`config.mk`:
```
export PLATFORM = asap7
export DESIGN_NAME = disp_scan4
export DESIGN_NICKNAME = d
export VERILOG_FILES = /design/src/rtl/disp_scan4.sv
export SDC_FILE = /design/constraint.sdc
export NUM_CORES = 1
export LEC_CHECK = 0
export ABC_AREA = 1
export BUFFER_PORTS_ARGS = -buffer_cell BUFx3_ASAP7_75t_R
export CORE_MARGIN = 1
export CORE_UTILIZATION = 45
export CORNER = WC
export DETAILED_ROUTE_END_ITERATION = 8
export PLACE_DENSITY = 0.72
export RECOVER_POWER = 25
export SLEW_MARGIN = 0
export SYNTH_ARGS = -nofsm -noshare
export SYNTH_HDL_FRONTEND = slang
export SYNTH_SLANG_ARGS = --single-unit
export TNS_END_PERCENT = 1
```
`constraint.sdc`:
```
# times in ps, capacitances in fF
create_clock -name clk -period 705 [get_ports clk]
set_input_delay 70.5 -clock clk [delete_from_list [all_inputs] [get_ports clk]]
set_output_delay 70.5 -clock clk [all_outputs]
set_load 5 [all_outputs]
```
`src/rtl/disp_scan4.sv`:
```
// Four-digit multiplexed display scanner for a common-anode 7-segment display.
// Holds a 16-bit value, commits new values only at frame boundaries, and scans one nibble per slot.
`timescale 1ns/1ps
module disp_scan4 #(
  parameter int DIV   = 50000,
  parameter int BLANK = 2
) (
  input  logic        clk,
  input  logic        rst,
  input  logic        load,
  input  logic [15:0] value,
  input  logic        lz_blank,
  output logic [3:0]  dig,
  output logic [3:0]  an,
  output logic        frame_start
);

  localparam int CW = (DIV > 2) ? $clog2(DIV) : 1;

  logic [CW-1:0] cnt_reg, cnt_next;
  logic [1:0]    idx_reg, idx_next;
  logic [15:0]   shown_reg, shown_next;
  logic [15:0]   pending_reg, pending_next;
  logic          pend_v_reg, pend_v_next;
  logic [3:0]    dig_reg, dig_next;
  logic [3:0]    an_reg, an_next;
  logic          frame_start_reg, frame_start_next;

  logic          slot_end;
  logic          wrap;
  logic [3:0]    upper_zero;
  logic          blanked;

  assign slot_end = (cnt_reg == CW'(DIV - 1));
  assign wrap     = slot_end && (idx_reg == 2'd3);

  // upper_zero[gi]: nibbles gi..3 of the value about to be shown are all zero
  generate
    for (genvar gi = 0; gi < 4; gi++) begin : g_upper_zero
      assign upper_zero[gi] = (shown_next[15:4*gi] == '0);
    end
  endgenerate

  always_comb begin
    cnt_next         = slot_end ? '0 : cnt_reg + 1'b1;
    idx_next         = slot_end ? idx_reg + 2'd1 : idx_reg;
    shown_next       = shown_reg;
    pending_next     = pending_reg;
    pend_v_next      = pend_v_reg;
    frame_start_next = wrap;

    // A load on the wrap edge goes straight to the display and leaves nothing pending
    if (wrap && load) begin
      shown_next  = value;
      pend_v_next = 1'b0;
    end else if (load) begin
      pending_next = value;
      pend_v_next  = 1'b1;
    end else if (wrap && pend_v_reg) begin
      shown_next  = pending_reg;
      pend_v_next = 1'b0;
    end
  end

  // Outputs are registered from the next-state values so they track cnt/idx without lag
  always_comb begin
    dig_next = shown_next[{idx_next, 2'b00} +: 4];
    blanked  = lz_blank && (idx_next != 2'd0) && upper_zero[idx_next];
    an_next  = 4'hF;
    if ((cnt_next >= CW'(BLANK)) && !blanked) begin
      an_next = ~(4'b0001 << idx_next);
    end
  end

  always_ff @(posedge clk) begin
    if (rst) begin
      cnt_reg         <= '0;
      idx_reg         <= 2'd0;
      shown_reg       <= 16'h0000;
      pending_reg     <= 16'h0000;
      pend_v_reg      <= 1'b0;
      dig_reg         <= 4'h0;
      an_reg          <= 4'hF;
      frame_start_reg <= 1'b0;
    end else begin
      cnt_reg         <= cnt_next;
      idx_reg         <= idx_next;
      shown_reg       <= shown_next;
      pending_reg     <= pending_next;
      pend_v_reg      <= pend_v_next;
      dig_reg         <= dig_next;
      an_reg          <= an_next;
      frame_start_reg <= frame_start_next;
    end
  end

  assign dig         = dig_reg;
  assign an          = an_reg;
  assign frame_start = frame_start_reg;

endmodule

```
==> results of run 1 <==
==> stage by stage <==
| step | total power (µW) | cell area [µm²] | instances | hold WS, ps | worst slack, ps |
|---|---|---|---|---|---|
| 2_1_floorplan | 96.9 | 48.7 | 394 | 86.6 | 169 |
| 3_3_place_gp | 99.0 | 51.1 | 470 | 108 | 100 |
| 3_5_place_dp | 99.1 | 51.1 | 470 | 109 | 90.0 |
| 4_1_cts | 161 | 53.0 | 486 | 8.31 | 79.9 |
| 5_1_grt | 164 | 52.8 | 486 | 3.27 | 29.0 |
| 6_report | 160 | 52.8 | 486 | 12.3 | 67.2 |
==> Yosys cell counts <==
master	count	area, µm²
AND3x1	7	0.612
INVx3	2	0.146
BUFx3	2	0.175
OA21x2	2	0.204
BUFx2	26	1.90
OA22x2	2	0.292
XOR2x2	7	1.12
AO21x1	11	0.962
OR3x1	3	0.262
AND2x2	23	2.01
NOR3x2	1	0.292
OR2x2	5	0.437
NAND3x1	8	1.28
OAI22x1	5	0.729
NOR3x1	3	0.481
NAND2x1	50	4.37
AOI21x1	22	2.57
BUFx12f	1	0.262
INVx5	1	0.102
INVx1	43	1.88
XNOR2x2	1	0.160
NAND2x2	2	0.292
AOI22x1	2	0.292
BUFx6f	1	0.146
NOR2x1	64	5.60
OA211x2	17	1.98
NOR2x2	5	0.729
DFFHQNx1	60	17.5
INVx2	3	0.175
OAI21x1	15	1.75
==> routing by layer <==
layer	part of all wire, %	track usage (%)	vias up
M3	44	11.9	107
M1	-	-	1251
M4	6.7	1.68	25
M6	0	0	0
M2	46	16.8	1520
M5	3.0	2.75	0
M7	0	0	-
==> worst max-delay path: stages (launching register included) <==
cell and delay (ps):
DFFHQNx1 100, NOR2x1 42, NAND2x1 50, INVx2 29, NAND2x1 30, NOR2x2 33, NAND3x1 65, INVx2 73
NAND2x1 37, AOI21x1 32, NOR2x1 25, AOI21x1 20, NOR2x1 21, AOI21x1 30, NAND2x1 24
==> worst min-delay path by stage <==
stage | from | endpoint | slack, ps | depth (start not counted)
floorplan | value[0] | shown_reg[0] | 87 | 2
global placement | cnt_reg[9] | cnt_reg[9] | 108 | 2
detailed placement | cnt_reg[9] | cnt_reg[9] | 109 | 2
CTS | value[1] | shown_reg[1] | 8 | 3
global route | value[0] | shown_reg[0] | 3 | 3
finish | value[1] | shown_reg[1] | 12 | 3
==> power by group <==
part	switching, µW	leakage [µW]	internal (µW)	total, µW
clock network	28.8	0.0326	35.9	64.7
registers	1.52	0.160	81.0	82.6
logic	6.39	0.491	5.90	12.8
==> cells by family (layout without fill, tap and decap cells) <==
group                  Yosys count  in the layout  synth area share, %
flip-flops                      60             60                 35.9
XOR/XNOR                         8              8                 2.63
AO/OA/AOI/OAI                   76             76                 18.0
AND/OR/NAND/NOR                171            171                 33.6
buffers and inverters           79             95                 9.82
==> cell type report <==
type | count | area (µm²) | area share [%]
Multi-Input combinational cell | 255 | 26.3 | 49.9
Sequential cell | 60 | 17.5 | 33.2
Timing Repair Buffer | 30 | 2.52 | 4.78
Inverter | 49 | 2.30 | 4.37
Tap cell | 76 | 2.22 | 4.20
Clock buffer | 15 | 1.81 | 3.43
Clock inverter | 1 | 0.0729 | 0.138
==> impl_metrics.ini, run 1 <==
[outcome]
status = completed

[grt]
grt_usage_pct = 6.70
grt_max_degree = 33
grt_pass1_vias = 2831
grt_pass1_wl_mm = 1.32
grt.overflow.total = 0

[final_layout]
layout.nets = 425
fin_util_pct = 49.6
layout_commonest_cell = NOR2x1
synthToLayoutAreaGrowth_pct = 8.29
final_cell_mix = NOR2x1 (65), DFFHQNx1 (60), NAND2x1 (51)
drive_gt1_share_pct = 28.3
nFillCells = 546
antenna_cells = 0

[setup_path]
worst-r2r-cell-count = 14
regToRegSetupSlack_ps = 67
cp-end-kind = flip-flop
rr_startpoint = cnt_reg[0]
cp-start-kind = flip-flop
r2r-end = an[1]
required_ps = 773
critPathKind = reg2reg
cp-endpoint = an[1]
cp_data_arrival_time_ps = 706
cp-startpoint = cnt_reg[0]
cp_max_fo = 12

[routing]
wl_per_cell_um = 1.59
antenna_left = 0
drtPass1Iterations = 2
vias = 2903
post_drt_via_cell_ratio = 5.97
drc_errors = 0
m2Wirelength_um = 359
routed-wl-m3_um = 339
wl_m4_um = 52
drt_iter0_drc = 86
wirelength_um = 775

[cts]
cts_max_level = 3
clk_pin_slew_ps = 48
cts_hold_buf = 0
cts_setup_buffers = 0
clock-root-buffer = BUFx2
clkLatencyLatePin_ps = 93
clkSinkCount = 60
cts_tree = done
clk_path_buf_depth = 2
post_cts_resize_count = 0
cts_made_buffers = 9

[floorplan]
dieArea_um2 = 154
start_util_pct = 45.8
io_pins = 29
die_w_um = 12.4
dieHeight_um = 12.4
core_region_area_um2 = 106
num_rows = 38

[timing]
final-setup-viol-count = 0
min_period_ps = 638
fin_skew_ps = 8.77
setup_tns_ps = 0
worstMarginPinSlew_ps = 276
slew_headroom_pct = 13.8
max_freq_mhz = 1570
hold_viol = 0
finalCritPeriodShare_pct = 90.5
maxSlewViolCount = 0
rsz0062_at_grt = false

[placed_design]
io_buffers = 28
hpwl_um = 574
gp_congestion = 0.530

[power]
irDropWorstVdd_mv = 1.71
power_leakage_uw = 0.684
cellPowerDensity_mw_per_mm2 = 3040

[logic_synthesis]
synthesis.nets = 414
postSynthAreaPerCell_um2 = 0.124
ys_ff_latch = 60
syn_area_um2 = 48.7
yosysUniqueCellTypes = 30
yosys_warnings = 1
yosysSeqAreaShare_pct = 35.9
postSynthCellCount = 394

[min_path]
hold_class = in2reg

[flow_run]
max-cap-violations = 0
Power figures use the tool's default switching activity.
==> run 2, diff against run 1 <==
--- a/config.mk
+++ b/config.mk
@@ -5,8 +5,8 @@
 export SDC_FILE = /design/constraint.sdc
 export NUM_CORES = 1
 export LEC_CHECK = 0
-export ABC_AREA = 1
-export BUFFER_PORTS_ARGS = -buffer_cell BUFx3_ASAP7_75t_R
+export ABC_AREA = 0
+export BUFFER_PORTS_ARGS = -buffer_cell BUFx2_ASAP7_75t_R
 export CORE_MARGIN = 1
 export CORE_UTILIZATION = 45
 export CORNER = WC
==> run 2 against run 1 <==
Largest power group unchanged. Sequential cell count stayed put. Cell area is 5.2% lower. Clock power is 19% lower. Maximum frequency is 5.7% higher. Non-clock buffer count is 2 higher.
==> impl_metrics.ini, run 2 <==
[outcome]
status = completed

[power]
irDropWorstVdd_mv = 0.801
seq_power_share_pct = 55.6
power_leakage_uw = 0.620
comb_power_share_pct = 9.2
clkPwrFrac_pct = 35.2
switchingPower_uw = 35.4
p_int_uw = 113
sw_frac_of_total_pct = 23.8
cellPowerDensity_mw_per_mm2 = 2970

[logic_synthesis]
yosys_warnings = 1
postSynthAreaPerCell_um2 = 0.126
async_flop_share_pct = 0
synthesis.nets = 393
synth_ff_type = DFFHQNx1
postSynthCellCount = 373
syn_area_um2 = 46.9
synth_comb_area_leader = simple AND/OR/NAND/NOR gates
yosysMostFrequentCell = DFFHQNx1
synth_compound_gate_area_share_pct = 22.6
synth.area.top_cells = DFFHQNx1 (37%), NAND2x1 (7.3%), BUFx2 (5.6%), OA211x2 (4.7%), OA21x2 (4.4%)
synth-simple-area-share_pct = 29.4
synth_fa_ha_area_share_pct = 0
synth_top_area_share_pct = 37.3
yosysUniqueCellTypes = 33
ys_ff_latch = 60
ys_top_cells_by_count = DFFHQNx1 (60), NAND2x1 (39), BUFx2 (36), INVx1 (28)
synth_top_area_cell = DFFHQNx1
yosysSeqAreaShare_pct = 37.3
yosys.area_share.xor_xnor_pct = 2.08

[grt]
grt.overflow.total = 0
grt_max_degree = 34
grt_pass1_wl_mm = 1.40
grt_usage_pct = 7.24
grt_pass1_vias = 2909

[timing]
setup_slack_ps = 101
rsz0062_at_grt = false
fin_hold_ws_ps = 21.3
fin_skew_ps = 10.4
min_period_ps = 604
worstMarginPinSlew_ps = 176
max_freq_mhz = 1660
finalCritPeriodShare_pct = 85.6
final-setup-viol-count = 0
setup_tns_ps = 0
hold_viol = 0
maxSlewViolCount = 0
slew_headroom_pct = 45.1

[floorplan]
die_w_um = 12.2
num_rows = 37
dieArea_um2 = 149
core_region_area_um2 = 101
dieHeight_um = 12.2
start_util_pct = 46.2
io_pins = 29

[placed_design]
hpwl_um = 637
post-place-ws_ps = 109
io_buffers = 28
gp_congestion = 0.589
placed_area_um2 = 48.6

[min_path]
hold_path_depth = 3
worstHoldStart = value[1]
hold_class = in2reg
hold_path_end = shown_reg[1]

[setup_path]
worst-r2r-cell-count = 8
regToRegSetupSlack_ps = 101
critPathKind = reg2reg
cp_max_fo = 11
required_ps = 777
cp_data_arrival_time_ps = 676
cp-start-kind = flip-flop
r2r-end = an[3]
rr_startpoint = cnt_reg[0]
cp-end-kind = flip-flop

[final_layout]
drive_gt1_share_pct = 35.9
synthToLayoutAreaGrowth_pct = 6.72
multi_input_area_um2 = 25.4
layout_commonest_cell = DFFHQNx1
final_cell_mix = DFFHQNx1 (60), BUFx2 (42), NAND2x1 (39)
fin_area_um2 = 50.0
antenna_cells = 0
layout.nets = 398
fin_util_pct = 49.3
nFillCells = 534
seqCellArea_um2 = 17.5

[routing]
antenna_left = 0
wl_per_cell_um = 1.89
drtPass1Iterations = 3
vias = 3244
wirelength_um = 860
drt_iter0_drc = 75
post_drt_via_cell_ratio = 7.11
drc_errors = 0

[cts]
clkSinkCount = 60
post_cts_resize_count = 0
clk_pin_slew_ps = 44
clk_path_buf_depth = 2
clkLatencyLatePin_ps = 94
cts_setup_buffers = 0
cts_tree = done
cts_made_buffers = 9
clock-root-buffer = BUFx2
cts_max_level = 3
cts_hold_buf = 0

[flow_run]
max-cap-violations = 0
==> run 2: cell types whose count changed after synthesis, sizes merged, moves of 9 or more <==
cell   delta
NOR2     -49
INV      -21
OA21     +18
OR3      +15
NAND2    -13
OR2      +11
AOI21    -10
OAI21    -10
OR4      +10
AND2      -9
AND4      +9
==> run 2: area by class of cell <==
cell class | instances | area share, %
clock buffer | 15 | 2.89
inverter | 28 | 2.45
multi-input combinational | 247 | 50.7
sequential | 60 | 35.0
tap | 74 | 4.31
timing repair buffer | 32 | 4.69
==> run 2: metal layers <==
metal | GRT usage [%] | wire (µm) | share of wire, %
M4 | 2.30 | 71 | 8.3
M7 | 0 | 0 | 0
M5 | 2.40 | 22 | 2.6
M6 | 0 | 0 | 0
M2 | 18.1 | 382 | 44
M3 | 12.8 | 382 | 44
==> run 2: per-stage QoR <==
step / power, µW / std cells
2_1_floorplan: 98.2 / 373
3_3_place_gp: 99.5 / 441
3_5_place_dp: 99.6 / 441
4_1_cts: 149 / 456
5_1_grt: 153 / 456
6_report: 149 / 456
==> run 2: worst max-delay path by stage <==
| stage | start | to | slack (ps) | depth (start not counted) |
|---|---|---|---|---|
| after floorplan | cnt_reg[0] | an[0] | 167 | 8 |
| after global placement | cnt_reg[0] | an[3] | 118 | 8 |
| after detailed placement | cnt_reg[0] | an[3] | 109 | 8 |
| after CTS | cnt_reg[0] | an[3] | 104 | 8 |
| after global routing | cnt_reg[0] | an[3] | 81 | 8 |
| final | cnt_reg[0] | an[3] | 101 | 8 |
==> run 2: kinds of logic after synthesis <==
| kind of cell | after synthesis |
|---|---|
| xor+xnor | 6 |
| compound gates | 92 |
| simple gates | 149 |
| flops | 60 |
| buf+inv | 66 |
==> run 2: power by group through the flow <==
stage / clock (µW) / combinational, µW / sequential (µW)
after floorplan: 0 / 12.5 / 85.7
after global placement: 0 / 13.6 / 85.9
after detailed placement: 0 / 13.6 / 86.0
after CTS: 52.9 / 13.7 / 82.7
after global routing: 55.6 / 14.3 / 82.8
final: 52.4 / 13.6 / 82.7
==> run 2: critical path, cell delays in order (launching register included) <==
cell and delay, ps:
DFFHQNx1 112, OR4x1 69, BUFx2 53, NOR3x1 32
AND4x1 108, OA22x2 70, AND4x1 48, AND4x1 54
OR4x2 34
